## src/rtl/ascii_to_scancode_encoder.sv

```systemverilog
// ASCII to PS/2 Set 2 scancode encoder with a valid/ready byte stream output.
// Define ASCII_ENC_BREAK_EN to follow each make code with the F0h + code break sequence.
module ascii_to_scancode_encoder #(
  parameter int GAP_CYCLES = 0
) (
  input  logic       clk,
  input  logic       rst,
  input  logic [7:0] ascii_in,
  input  logic       ascii_valid,
  output logic       ascii_ready,
  output logic [7:0] code_out,
  output logic       code_valid,
  input  logic       code_ready,
  output logic       unknown
);

  typedef enum logic [2:0] {
    IDLE     = 3'd0,
    MAKE     = 3'd1,
    GAP      = 3'd2,
    BRK_PFX  = 3'd3,
    BRK_CODE = 3'd4
  } state_e;

  localparam logic [7:0] GAP_LD     = 8'(GAP_CYCLES);
  localparam logic [7:0] BRK_PREFIX = 8'hF0;

  // Returns {hit, make_code}; hit is 0 for characters without a key.
  function automatic logic [8:0] map_ascii(input logic [7:0] c);
    logic [8:0] r;
    case (c)
      8'h30:        r = {1'b1, 8'h45};
      8'h31:        r = {1'b1, 8'h16};
      8'h32:        r = {1'b1, 8'h1E};
      8'h33:        r = {1'b1, 8'h26};
      8'h34:        r = {1'b1, 8'h25};
      8'h35:        r = {1'b1, 8'h2E};
      8'h36:        r = {1'b1, 8'h36};
      8'h37:        r = {1'b1, 8'h3D};
      8'h38:        r = {1'b1, 8'h3E};
      8'h39:        r = {1'b1, 8'h46};
      8'h41, 8'h61: r = {1'b1, 8'h1C};
      8'h42, 8'h62: r = {1'b1, 8'h32};
      8'h43, 8'h63: r = {1'b1, 8'h21};
      8'h44, 8'h64: r = {1'b1, 8'h23};
      8'h45, 8'h65: r = {1'b1, 8'h24};
      8'h46, 8'h66: r = {1'b1, 8'h2B};
      8'h0D:        r = {1'b1, 8'h5A};
      default:      r = {1'b0, 8'h00};
    endcase
    return r;
  endfunction

  state_e     state_q;
  state_e     gap_next_q;
  logic [7:0] code_q;
  logic [7:0] out_q;
  logic       valid_q;
  logic       ready_q;
  logic       unknown_q;
  logic [7:0] gap_cnt_q;

  logic [8:0] map_s;
  logic       accept_s;
  logic       xfer_s;

  always_comb begin
    map_s    = map_ascii(ascii_in);
    accept_s = ascii_valid & ready_q;
    xfer_s   = valid_q & code_ready;
  end

  // Sequencer: outputs are registered alongside the state so they never glitch.
  always_ff @(posedge clk or posedge rst) begin
    if (rst) begin
      state_q    <= IDLE;
      gap_next_q <= BRK_PFX;
      code_q     <= 8'h00;
      out_q      <= 8'h00;
      valid_q    <= 1'b0;
      ready_q    <= 1'b1;
      unknown_q  <= 1'b0;
      gap_cnt_q  <= 8'h00;
    end else begin
      unknown_q <= 1'b0;
      case (state_q)
        IDLE: begin
          if (accept_s) begin
            if (map_s[8]) begin
              code_q  <= map_s[7:0];
              out_q   <= map_s[7:0];
              valid_q <= 1'b1;
              ready_q <= 1'b0;
              state_q <= MAKE;
            end else begin
              unknown_q <= 1'b1;
            end
          end
        end
        MAKE: begin
          if (xfer_s) begin
`ifdef ASCII_ENC_BREAK_EN
            if (GAP_LD == 8'd0) begin
              out_q   <= BRK_PREFIX;
              state_q <= BRK_PFX;
            end else begin
              valid_q    <= 1'b0;
              gap_cnt_q  <= GAP_LD;
              gap_next_q <= BRK_PFX;
              state_q    <= GAP;
            end
`else
            valid_q <= 1'b0;
            ready_q <= 1'b1;
            state_q <= IDLE;
`endif
          end
        end
        GAP: begin
          // The last gap cycle presents the pending byte directly, giving exactly GAP_LD idle cycles.
          if (gap_cnt_q <= 8'd1) begin
            gap_cnt_q <= 8'd0;
            valid_q   <= 1'b1;
            out_q     <= (gap_next_q == BRK_PFX) ? BRK_PREFIX : code_q;
            state_q   <= gap_next_q;
          end else begin
            gap_cnt_q <= gap_cnt_q - 8'd1;
          end
        end
        BRK_PFX: begin
          if (xfer_s) begin
            if (GAP_LD == 8'd0) begin
              out_q   <= code_q;
              state_q <= BRK_CODE;
            end else begin
              valid_q    <= 1'b0;
              gap_cnt_q  <= GAP_LD;
              gap_next_q <= BRK_CODE;
              state_q    <= GAP;
            end
          end
        end
        BRK_CODE: begin
          if (xfer_s) begin
            valid_q <= 1'b0;
            ready_q <= 1'b1;
            state_q <= IDLE;
          end
        end
        default: begin
          valid_q   <= 1'b0;
          ready_q   <= 1'b1;
          gap_cnt_q <= 8'h00;
          state_q   <= IDLE;
        end
      endcase
    end
  end

  assign ascii_ready = ready_q;
  assign code_out    = out_q;
  assign code_valid  = valid_q;
  assign unknown     = unknown_q;

endmodule
```

## config.mk

```make
export PLATFORM = asap7
export DESIGN_NAME = ascii_to_scancode_encoder
export DESIGN_NICKNAME = d
export VERILOG_FILES = /design/src/rtl/ascii_to_scancode_encoder.sv
export SDC_FILE = /design/constraint.sdc
export NUM_CORES = 1
export LEC_CHECK = 0
export ABC_AREA = 1
export BUFFER_PORTS_ARGS = -buffer_cell BUFx3_ASAP7_75t_R
export CORE_UTILIZATION = 41
export CORNER = BC
export CTS_CLUSTER_SIZE = 30
export DETAILED_ROUTE_END_ITERATION = 8
export PLACE_DENSITY = 0.56
export RECOVER_POWER = 50
export SETUP_SLACK_MARGIN = 20.0
export SLEW_MARGIN = 20
export SYNTH_ARGS = -nofsm -noshare
export SYNTH_HDL_FRONTEND = slang
export SYNTH_SLANG_ARGS = --single-unit
export TNS_END_PERCENT = 1
```

## constraint.sdc

```tcl
# times in ps, capacitances in fF
create_clock -name clk -period 335 [get_ports clk]
set_clock_uncertainty 20 [all_clocks]
set_input_delay 67 -clock clk [delete_from_list [all_inputs] [get_ports clk]]
set_output_delay 67 -clock clk [all_outputs]
set_load 0.5 [all_outputs]
```

# Yosys cells after proc, flatten, opt, wreduce, memory -nomap -nowiden

Index checks and enable logic that the tools add are counted.

Register bits after elaboration: 30
Output and inout port bits: 11

Add/sub/neg operators: 1
$lt $le $gt $ge: 1
Eq/ne operators: 32
Multiplexer cells: 26
Bitwise operators: 4
Reductions and logical operators: 16

Operators by type and width:

| cell                                                                             | number |
|---|---|
| 9-bit one-hot mux with 17 select lines                                           | 1 |
| 8-bit by 7-bit equality test with 1-bit output, second input constant            | 12 |
| 8-bit by 6-bit equality test with 1-bit output, second input constant            | 10 |
| 8-bit two-way mux                                                                | 5 |
| 8-bit one-hot mux with 3 select lines                                            | 1 |
| 8-bit one-hot mux with 2 select lines                                            | 1 |
| 2-bit OR reduction                                                               | 8 |
| 3-bit two-way mux                                                                | 5 |
| 5-bit AND reduction                                                              | 3 |
| 3-bit one-hot mux with 4 select lines                                            | 1 |
| 1-bit two-way mux                                                                | 10 |
| 8-bit by 4-bit equality test with 1-bit output, second input constant            | 1 |
| 8-bit by 1-bit less-or-equal comparator with 1-bit output, second input constant | 1 |
| 2-bit != test, second input constant                                             | 4 |
| 8-bit by 1-bit subtractor with 8-bit output, second input constant               | 1 |
| 3-bit by 2-bit equality test with 1-bit output, second input constant            | 2 |
| 1-bit one-hot mux with 4 select lines                                            | 1 |
| 4-bit AND reduction                                                              | 1 |
| 4-bit OR reduction                                                               | 1 |
| 3-bit by 1-bit equality test with 1-bit output, second input constant            | 1 |
| 3-bit equality test, second input constant                                       | 1 |
| 3-bit zero test                                                                  | 1 |
| 1-bit one-hot mux with 3 select lines                                            | 1 |
| 3-bit AND reduction                                                              | 1 |
| other kinds (4)                                                                  | 6 |

# Depth between registers and ports, before layout

Gate-level depths: netlist (run 1).

Word-level depth: 6
Gate-level depth with buffers: 11
Mapped depth without buffers: 11

# Worst setup path after synthesis (run 1)

Ideal clock, no wire load.

Path type: input -> register
From: input port ascii_in[6]
To: register out_q[7], in the netlist code_out[7]
Library setup time: 15.3 ps
Arrival time: 227.5 ps
Data required time: 299.7 ps
Slack: 72.2 ps
Stages: 11
Cells stage by stage: INVx2 > NOR2x1 > NAND2x2 > NOR2x1 > AOI21x1 > NAND2x1 > INVx2 > NAND2x2 > OAI21x1 > NOR2x1 > OAI21x1

Longest elaborated chain between the ends: 5

Ends and longest elaborated chain:

| item                                           | RTL line | source |
|---|---|---|
| start, declared                                | 8        | `input logic [7:0] ascii_in,` |
| 8-bit by 7-bit equality test with 1-bit output | 31       | `case (c)` |
| 2-bit OR reduction                             | 31       |  |
| 9-bit one-hot mux with 17 select lines *       | 31       |  |
| 2-bit != test (no line) *                      | -        |  |
| 5-bit AND reduction (no line) *                | -        |  |
| end signal, assigned                           | 91       | `out_q <= map_s[7:0];` |
| end signal, assigned                           | 124      | `out_q <= (gap_next_q == BRK_PFX) ? BRK_PREFIX : code_q;` |
| end signal, assigned                           | 133      | `out_q <= code_q;` |
| end, declared                                  | 57       | `logic [7:0] out_q;` |

Mark *: on every way between the ends. The rest lies on a longest branch, timed or not.
A chain may end at the register's enable or synchronous reset.

# Final worst setup path (run 1)

From: register state_q[0]
To: register out_q[6], in the netlist code_out[6]

Longest elaborated chain between the ends: 3

Ends and longest elaborated chain:

| item                                                                                     | RTL line | source |
|---|---|---|
| start, declared                                                                          | 54       | `state_e state_q;` |
| start signal, assigned                                                                   | 125      | `state_q <= gap_next_q;` |
| 3-bit by 2-bit equality test with 1-bit output / 3-bit zero test (equally long branches) | 86       | `case (state_q)` |
| 2-bit != test (no line) / 3-bit nonzero test (equally long branches)                     | -        |  |
| 5-bit AND reduction (no line)                                                            | -        |  |

Parallel ways exist; a longest one is shown, timed or not.

==> flow_metrics.py, run 1 <==
metrics = {
    "final_layout": {
        "final_cell_mix": "NAND2x1, INVx1, DFFASRHQNx1, TIEHIx1, NOR2x1",
        "multi_input_area_sq_um": 20.8,
        "regArea_sq_um": 11.0,
        "final_common_cell": "NAND2x1",
        "diodes": 0,
        "area_growth_pct": 16.5,
        "post-route-cell-area_sq_um": 40.0,
        "nFillCells": 467,
        "drive_gt1_share_pct": 21.5,
        "nNetsFinal": 336,
    },
    "timing": {
        "final-max-slew-violation-count": 0,
        "worstMarginPinSlew_ps": 82.9,
        "min_period_ps": 279,
        "rsz0062_at_grt": "false",
        "relSlewSlack_pct": 74.1,
        "fin_tns_setup_ps": 0,
        "worst_slack_ps": 55.7,
        "fmax_mhz": 3580,
        "hold_violations": 0,
        "period_share_pct": 83.4,
        "report.final.setup_viol": 0,
    },
    "floorplanning": {
        "io_pins": 23,
        "fp.dieArea_sq_um": 124,
        "core_area_sq_um": 81.3,
        "die_width_um": 11.2,
        "num_rows": 33,
        "initial_core_util_pct": 42.2,
        "fp.dieH_um": 11.2,
    },
    "cts": {
        "cts_hold_buf": 0,
        "clock_sinks": 29,
        "path_clk_slew_ps": 24,
        "clock_path_buffers": 2,
        "ctsHtreeMaxLevel": 2,
        "cts_root_buf": "BUFx2",
        "cts_resized": 0,
        "numCtsBuffers": 5,
        "worstSkewPairLatency_ps": 37,
        "cts_tree": "done",
        "cts_setup_buffers": 0,
    },
    "place": {
        "place_area_sq_um": 39.2,
        "finalWeightedCongestion": 0.560,
        "post-place-ws_ps": 41.8,
        "port_buffers": 22,
        "post-dp-hpwl_um": 483,
    },
    "pwr": {
        "net-switching-power_mw": 0.254,
        "power_density_mw_per_mm2": 13900,
        "vdd_ir_drop_max_v": 0.00289,
        "p_sw_share_pct": 45.7,
        "internal_power_mw": 0.302,
        "p_seq_share_pct": 30.9,
        "clkPwrFrac_pct": 20.2,
        "p_leak_nw": 21.3,
        "combPwrFrac_pct": 48.9,
        "p_total_mw": 0.556,
    },
    "global_route": {
        "grt_usage_pct": 6.19,
        "use_m2_pct": 13.7,
        "grt_pass1_wl_um": 999,
        "use_m4_pct": 1.70,
        "top_usage_layer": "M2",
        "grt_util_m3_pct": 12.9,
        "grt_pass1_vias": 2233,
        "grt_overflow_total": 0,
        "grt_max_degree": 18,
    },
    "setup_path": {
        "cp_max_fo": 8,
        "start_kind": "flop",
        "reg2regPathDepth": 10,
        "arrival_ps": 284,
        "cp-end-kind": "flop",
        "path_class": "reg2reg",
        "critical_path_required_ps": 340,
    },
    "synthesis": {
        "avgSynthCellArea_sq_um": 0.127,
        "ys_async_sr_fraction_pct": 100,
        "yosysTopAreaCell": "DFFASRHQNx1",
        "ys_ff_latch": 29,
        "synth-seq-area-share_pct": 32.0,
        "synth_area_sq_um": 34.4,
        "ys.flop_type": "DFFASRHQNx1",
        "synth_area_leaders": "DFFASRHQNx1, NAND2x1, OAI21x1, NOR2x1, NAND3x1",
        "syn_inst": 270,
        "synth_cell_types": 27,
        "synth.top_cell.area_share_pct": 32.0,
        "ys_warn_count": 1,
    },
    "routing": {
        "drc": 0,
        "vias": 2232,
        "drt_iter0_drc": 37,
        "wl_per_cell_um": 1.45,
        "drt_first_pass_iters": 2,
        "vias_per_cell": 5.71,
        "ant_nets": 0,
        "wl_um": 566,
    },
    "worst_hold_path": {
        "whs_path_depth": 1,
        "hp-class": "reg2reg",
    },
    "run_status": {
        "status": "completed",
    },
    "run": {
        "max_cap_violations": 0,
    },
}
## critical path, stage by stage, from the launching register on
cell         delay (ps)
DFFASRHQNx1          62
INVx1                23
AND3x1               27
INVx1                18
NOR2x1               11
NOR2x1               15
OAI21x1              14
AOI21x1              26
BUFx3                27
NAND3x1              10
NAND2x1              10
## synthesized netlist by cell type, types with 7 or more instances
cell type	n
NAND2x1	38
AND2x2	8
NAND3x1	12
NAND2x2	8
AO21x1	16
AND3x1	10
INVx2	7
AOI21x1	14
OAI21x1	25
NOR2x1	28
INVx1	34
NOR2x2	9
DFFASRHQNx1	29
## state kept, by name (all words and copies together), names as in the netlist
signal / flops
ascii_ready: 1
code_out: 8
code_q: 7
code_valid: 1
gap_cnt_q: 8
state_q: 3
unknown: 1
## stage by stage
step           utilization, %  hold slack (ps)  cells
2_1_floorplan               -             15.4    298
4_1_cts                  49.3             17.6    391
5_1_grt                  49.2             18.7    391
3_3_place_gp             48.2             17.1    383
6_report                 49.2             17.6    391
3_5_place_dp             48.2             17.4    383
## final timing paths
kind / slack [ps] / endpoint / start
min in group asynchronous: 24 / gap_cnt_q[3] / rst
max: 56 / code_out[6] / state_q[0]
max in group asynchronous: 205 / code_q[6] / rst
max reg2reg: 56 / code_out[6] / state_q[0]
min: 18 / gap_cnt_q[7] / gap_cnt_q[7]
min reg2reg: 18 / gap_cnt_q[7] / gap_cnt_q[7]
## layout make-up
class,instances,share of cell area [%]
multi-input combinational,192,52.0
tie,29,3.17
clock inverter,1,0.219
tap,66,4.81
timing repair buffer,25,5.32
inverter,42,4.92
sequential,29,27.5
clock buffer,7,2.08
## logic make-up after synthesis
kind of cell              Yosys count  share of synthesized area, %
other                               1                         0.127
xor gates and xnor gates            3                          1.40
AOI/OAI and AO/OA                  65                          21.3
and+or+nand+nor                   124                          37.9
buffers and inverters              48                          7.26
DFF                                29                          32.0
## power by group through the flow
| stage | clock network [mW] | registers [mW] | logic (mW) |
|---|---|---|---|
| after floorplan | 0 | 0.168 | 0.245 |
| after CTS | 0.114 | 0.172 | 0.276 |
| after global placement | 0 | 0.176 | 0.275 |
| final | 0.112 | 0.172 | 0.272 |
| after detailed placement | 0 | 0.176 | 0.275 |
| after global routing | 0.118 | 0.175 | 0.289 |
## layer usage
layer | up-vias | wire length [um]
M7 | - | 0
M6 | 0 | 0
M5 | 0 | 15
M4 | 13 | 34
M3 | 83 | 290
M2 | 1185 | 226
M1 | 951 | -
No activity file was read; power rests on OpenSTA's default activity.
==> run 2: changes to the inputs <==
Clock period 335 ps to 260 ps, I/O delays scaled along.
==> run 2 against run 1 <==
Compared with the run above:
- routed wire length increased by 5.7%
- utilization increased by 2.6 points
- clock power about the same
- die area unchanged
- critical path depth unchanged
- critical endpoint is now code_out[4]
- largest power group unchanged
- highest routed layer unchanged
==> flow_metrics.py, run 2 (synthesis results as in run 1) <==
metrics = {
    "timing": {
        "rsz0062_at_grt": "false",
        "fmax_mhz": 4310,
        "hold_ws_ps": 6.60,
        "period_share_pct": 89.3,
        "hold_violations": 0,
        "worstMarginPinSlew_ps": 76.3,
        "min_period_ps": 232,
        "report.final.setup_viol": 0,
        "final-max-slew-violation-count": 0,
        "relSlewSlack_pct": 76.2,
    },
    "routing": {
        "wl_um": 598,
        "drt_first_pass_iters": 3,
        "drc": 0,
        "drt_iter0_drc": 43,
        "wl_per_cell_um": 1.44,
        "vias_per_cell": 5.69,
        "ant_nets": 0,
        "vias": 2356,
    },
    "floorplanning": {
        "initial_core_util_pct": 42.2,
        "core_area_sq_um": 81.3,
        "num_rows": 33,
        "die_width_um": 11.2,
        "io_pins": 23,
        "fp.dieArea_sq_um": 124,
        "fp.dieH_um": 11.2,
    },
    "place": {
        "finalWeightedCongestion": 0.565,
        "dp.cells": 404,
        "port_buffers": 22,
        "post-dp-hpwl_um": 511,
    },
    "final_layout": {
        "final_cell_mix": "BUFx3, NAND2x1, INVx1",
        "final_cells": 414,
        "drive_gt1_share_pct": 28.2,
        "nFillCells": 469,
        "nNetsFinal": 359,
        "final_common_cell": "BUFx3",
        "diodes": 0,
        "multi_input_area_sq_um": 21.0,
        "area_growth_pct": 22.8,
        "regArea_sq_um": 11.0,
    },
    "pwr": {
        "net-switching-power_mw": 0.337,
        "p_sw_share_pct": 45.8,
        "combPwrFrac_pct": 55.6,
        "power_density_mw_per_mm2": 17400,
        "clkPwrFrac_pct": 15.1,
        "vdd_ir_drop_max_v": 0.00584,
        "p_leak_nw": 23.5,
        "p_seq_share_pct": 29.2,
        "internal_power_mw": 0.398,
    },
    "global_route": {
        "grt_max_degree": 19,
        "use_m4_pct": 1.80,
        "grt_util_m3_pct": 13.5,
        "top_usage_layer": "M2",
        "grt_overflow_total": 0,
        "grt_pass1_vias": 2335,
        "use_m2_pct": 14.0,
        "grt_usage_pct": 6.45,
        "grt_pass1_wl_um": 1040,
    },
    "cts": {
        "cts_hold_buf": 0,
        "worstSkewPairLatency_ps": 38,
        "cts_root_buf": "BUFx2",
        "ctsHtreeMaxLevel": 2,
        "clock_sinks": 29,
        "cts_tree": "done",
        "path_clk_slew_ps": 23,
        "numCtsBuffers": 5,
        "clock_path_buffers": 2,
    },
    "worst_hold_path": {
        "hp-class": "in2async",
    },
    "setup_path": {
        "path_class": "reg2reg",
        "cp_max_fo": 9,
        "cp-end-kind": "flop",
        "arrival_ps": 235,
        "start_kind": "flop",
        "critical_path_required_ps": 263,
    },
    "run": {
        "max_cap_violations": 0,
    },
    "run_status": {
        "status": "completed",
    },
}
run 2: final cells by class:
class	instances	area share [%]
Inverter	42	4.77
Tie cell	29	3.01
Clock inverter	1	0.173
Tap cell	66	4.56
Sequential cell	29	26.1
Multi-Input combinational cell	192	49.8
Timing Repair Buffer	48	10.2
Clock buffer	7	1.45
run 2: path summary, 6_finish.rpt:
| check | startpoint | to | slack [ps] | cells after the start |
|---|---|---|---|---|
| worst max-delay path | state_q[0] | code_out[4] | 28 | 10 |
| worst min register to register | gap_cnt_q[7] | gap_cnt_q[7] | 17 | 1 |
| worst max register to register | state_q[0] | code_out[4] | 28 | 10 |
| max in group asynchronous | rst | code_q[6] | 145 | 3 |
| worst min-delay path | rst | code_valid | 7 | 2 |
| min in group clk | gap_cnt_q[7] | gap_cnt_q[7] | 17 | 1 |
run 2: power by group through the flow:
stage | Sequential (mW) | Clock, mW | Combinational [mW]
floorplan | 0.217 | 0 | 0.316
global placement | 0.219 | 0 | 0.400
detailed placement | 0.219 | 0 | 0.401
CTS | 0.215 | 0.113 | 0.401
global route | 0.217 | 0.118 | 0.429
finish | 0.215 | 0.111 | 0.408
run 2: repair_timing:
item                                    4_1_cts  5_1_grt
endpoints found under the setup margin        6        9
gates resized for setup                       1        4
setup buffers                                 0        2
run 2: worst max-delay path: stages, from the launching register on:
cell	delay, ps
DFFASRHQNx1	49
BUFx3	16
BUFx3	15
AND3x1	29
INVx2	13
OAI21x1	15
INVx1	10
OAI21x1	8
BUFx6f	18
OAI21x1	9
NAND2x1	10
run 2: layer usage:
layer	vias up	wire (um)	share of wire (%)
M1	997	-	-
M2	1290	241	40
M3	53	314	53
M4	16	28	4.7
M5	0	14	2.3
M6	0	0	0
M7	-	0	0
run 2: per-stage QoR:
stage	worst slack [ps]	TNS [ps]	power [mW]	cell area, sq um	util (%)
2_1_floorplan	13.5	0	0.533	35.6	-
3_3_place_gp	2.40	0	0.619	41.2	50.7
3_5_place_dp	-0.0732	-0.0732	0.620	41.2	50.7
4_1_cts	21.3	0	0.729	41.9	51.6
5_1_grt	22.2	0	0.764	42.2	51.9
6_report	27.7	0	0.734	42.2	51.9
==> run 3: changes to the inputs <==
Settings changed: REMOVE_ABC_BUFFERS from default to 1, SKIP_LAST_GASP from default to 1.
==> run 3 against run 2 <==
Compared with the run above:
- final cell count increased by 0.24%
- power is 1.9% higher
- global-route usage hardly changed
- critical endpoint is now code_out[1]
==> flow_metrics.py, run 3 (synthesis results as in run 1) <==
metrics = {
    "timing": {
        "relSlewSlack_pct": 67.5,
        "final-max-slew-violation-count": 0,
        "period_share_pct": 89.5,
        "hold_violations": 0,
        "worst_slack_ps": 27.3,
        "rsz0062_at_grt": "true",
        "fmax_mhz": 4300,
        "report.final.setup_viol": 0,
        "fin_tns_setup_ps": 0,
        "worstMarginPinSlew_ps": 104,
        "min_period_ps": 233,
    },
    "cts": {
        "path_clk_slew_ps": 20,
        "worstSkewPairLatency_ps": 36,
        "clock_path_buffers": 2,
        "clock_sinks": 29,
        "numCtsBuffers": 5,
        "cts_root_buf": "BUFx2",
        "cts_hold_buf": 0,
        "ctsHtreeMaxLevel": 2,
        "cts_tree": "done",
    },
    "pwr": {
        "vdd_ir_drop_max_v": 0.00503,
        "p_total_mw": 0.748,
        "power_density_mw_per_mm2": 17700,
        "p_leak_nw": 23.5,
    },
    "run_status": {
        "status": "completed",
    },
    "place": {
        "post-dp-hpwl_um": 513,
        "finalWeightedCongestion": 0.553,
        "post-place-ws_ps": -2.16,
        "port_buffers": 22,
        "dp.cells": 400,
    },
    "worst_hold_path": {
        "hp-class": "in2async",
    },
    "floorplanning": {
        "num_rows": 33,
        "fp.dieArea_sq_um": 124,
        "io_pins": 23,
        "core_area_sq_um": 81.3,
        "initial_core_util_pct": 42.2,
        "die_width_um": 11.2,
        "fp.dieH_um": 11.2,
    },
    "setup_path": {
        "reg2regPathDepth": 10,
        "reg2reg_slack_ps": 27,
        "path_class": "reg2reg",
        "critPathBufInv": 2,
        "cp-end-kind": "flop",
        "start_kind": "flop",
        "crit_chain": "BUFx3, AND2x2, NAND2x2, AOI21x1, NOR2x1, OAI21x1, AOI21x1, BUFx3, NAND3x1, NAND2x1",
        "crit_family": "simple AND/OR/NAND/NOR gates",
        "cp_max_fo": 4,
        "arrival_ps": 235,
        "slowest_delay_ps": 50,
        "critPathSlowestCell": "DFFASRHQNx1",
        "worstReg2RegStart": "state_q[0]",
        "critical_path_required_ps": 263,
        "reg2reg_to": "code_out[1]",
    },
    "routing": {
        "ant_nets": 0,
        "wl_um": 608,
        "wl_per_cell_um": 1.47,
        "drc": 0,
        "drt_iter0_drc": 21,
        "vias_per_cell": 5.77,
        "vias": 2396,
        "drt_first_pass_iters": 3,
    },
    "final_layout": {
        "nNetsFinal": 361,
        "area_growth_pct": 22.8,
        "nFillCells": 493,
        "final_common_cell": "BUFx3",
        "final_cell_mix": "BUFx3, NAND2x1, INVx1",
        "diodes": 0,
        "final_cells": 415,
        "drive_gt1_share_pct": 28.7,
    },
    "run": {
        "max_cap_violations": 0,
    },
    "global_route": {
        "grt_pass1_vias": 2301,
        "grt_pass1_wl_um": 1030,
        "grt_max_degree": 18,
        "grt_overflow_total": 0,
        "grt_usage_pct": 6.41,
    },
}
[run 3: changes by cell type in the layout (fill, tap and decap cells not counted), sizes merged]
| cell | change |
|---|---|
| BUF | +2 |
| INV | -1 |
[run 3: layout make-up]
type,instances,area [sq um],area share [%]
Multi-Input combinational cell,192,20.9,49.6
Sequential cell,29,11.0,26.1
Timing Repair Buffer,50,4.45,10.5
Inverter,42,2.03,4.81
Tap cell,66,1.92,4.56
Tie cell,29,1.27,3.01
Clock buffer,7,0.612,1.45
[run 3: what timing repair did]
action / 4_1_cts / 5_1_grt
setup buffers: 1 / 6
setup endpoints to repair: 10 / 10
endpoints found under the hold margin: 0 / 0
gates resized for setup: 2 / 4
cloned: 0 / 1
[run 3: how the worst max path moves through the flow]
stage | start | to | slack (ps) | depth (start not counted)
global route | state_q[0] | code_out[1] | 19 | 10
global placement | ascii_in[0] | state_q[2] | -3 | 13
finish | state_q[0] | code_out[1] | 27 | 10
CTS | state_q[0] | code_out[5] | 21 | 11
detailed placement | ascii_in[0] | state_q[2] | -2 | 13
floorplan | state_q[0] | state_q[1] | 3 | 9
[run 3: metal layers]
layer  GRT usage (%)  routed length (um)
M2              13.2                 237
M3              14.3                 326
M5              1.70                  14
M4              1.63                  30
M7                 0                   0
M6                 0                   0
[run 3: power by group]
group / total (mW) / switching, mW / internal (mW)
Sequential: 0.216 / 0.0267 / 0.189
Clock: 0.103 / 0.0550 / 0.0479
Combinational: 0.430 / 0.254 / 0.175
Total: 0.748 / 0.336 / 0.412
[run 3: stage by stage]
step	utilization, %	hold WS, ps	area (sq um)
detailed placement	50.2	17.3	40.8
finish	51.9	15.9	42.2
global placement	50.2	16.9	40.8
global route	51.9	17.5	42.2
CTS	51.2	16.0	41.6
floorplan	-	15.4	35.1
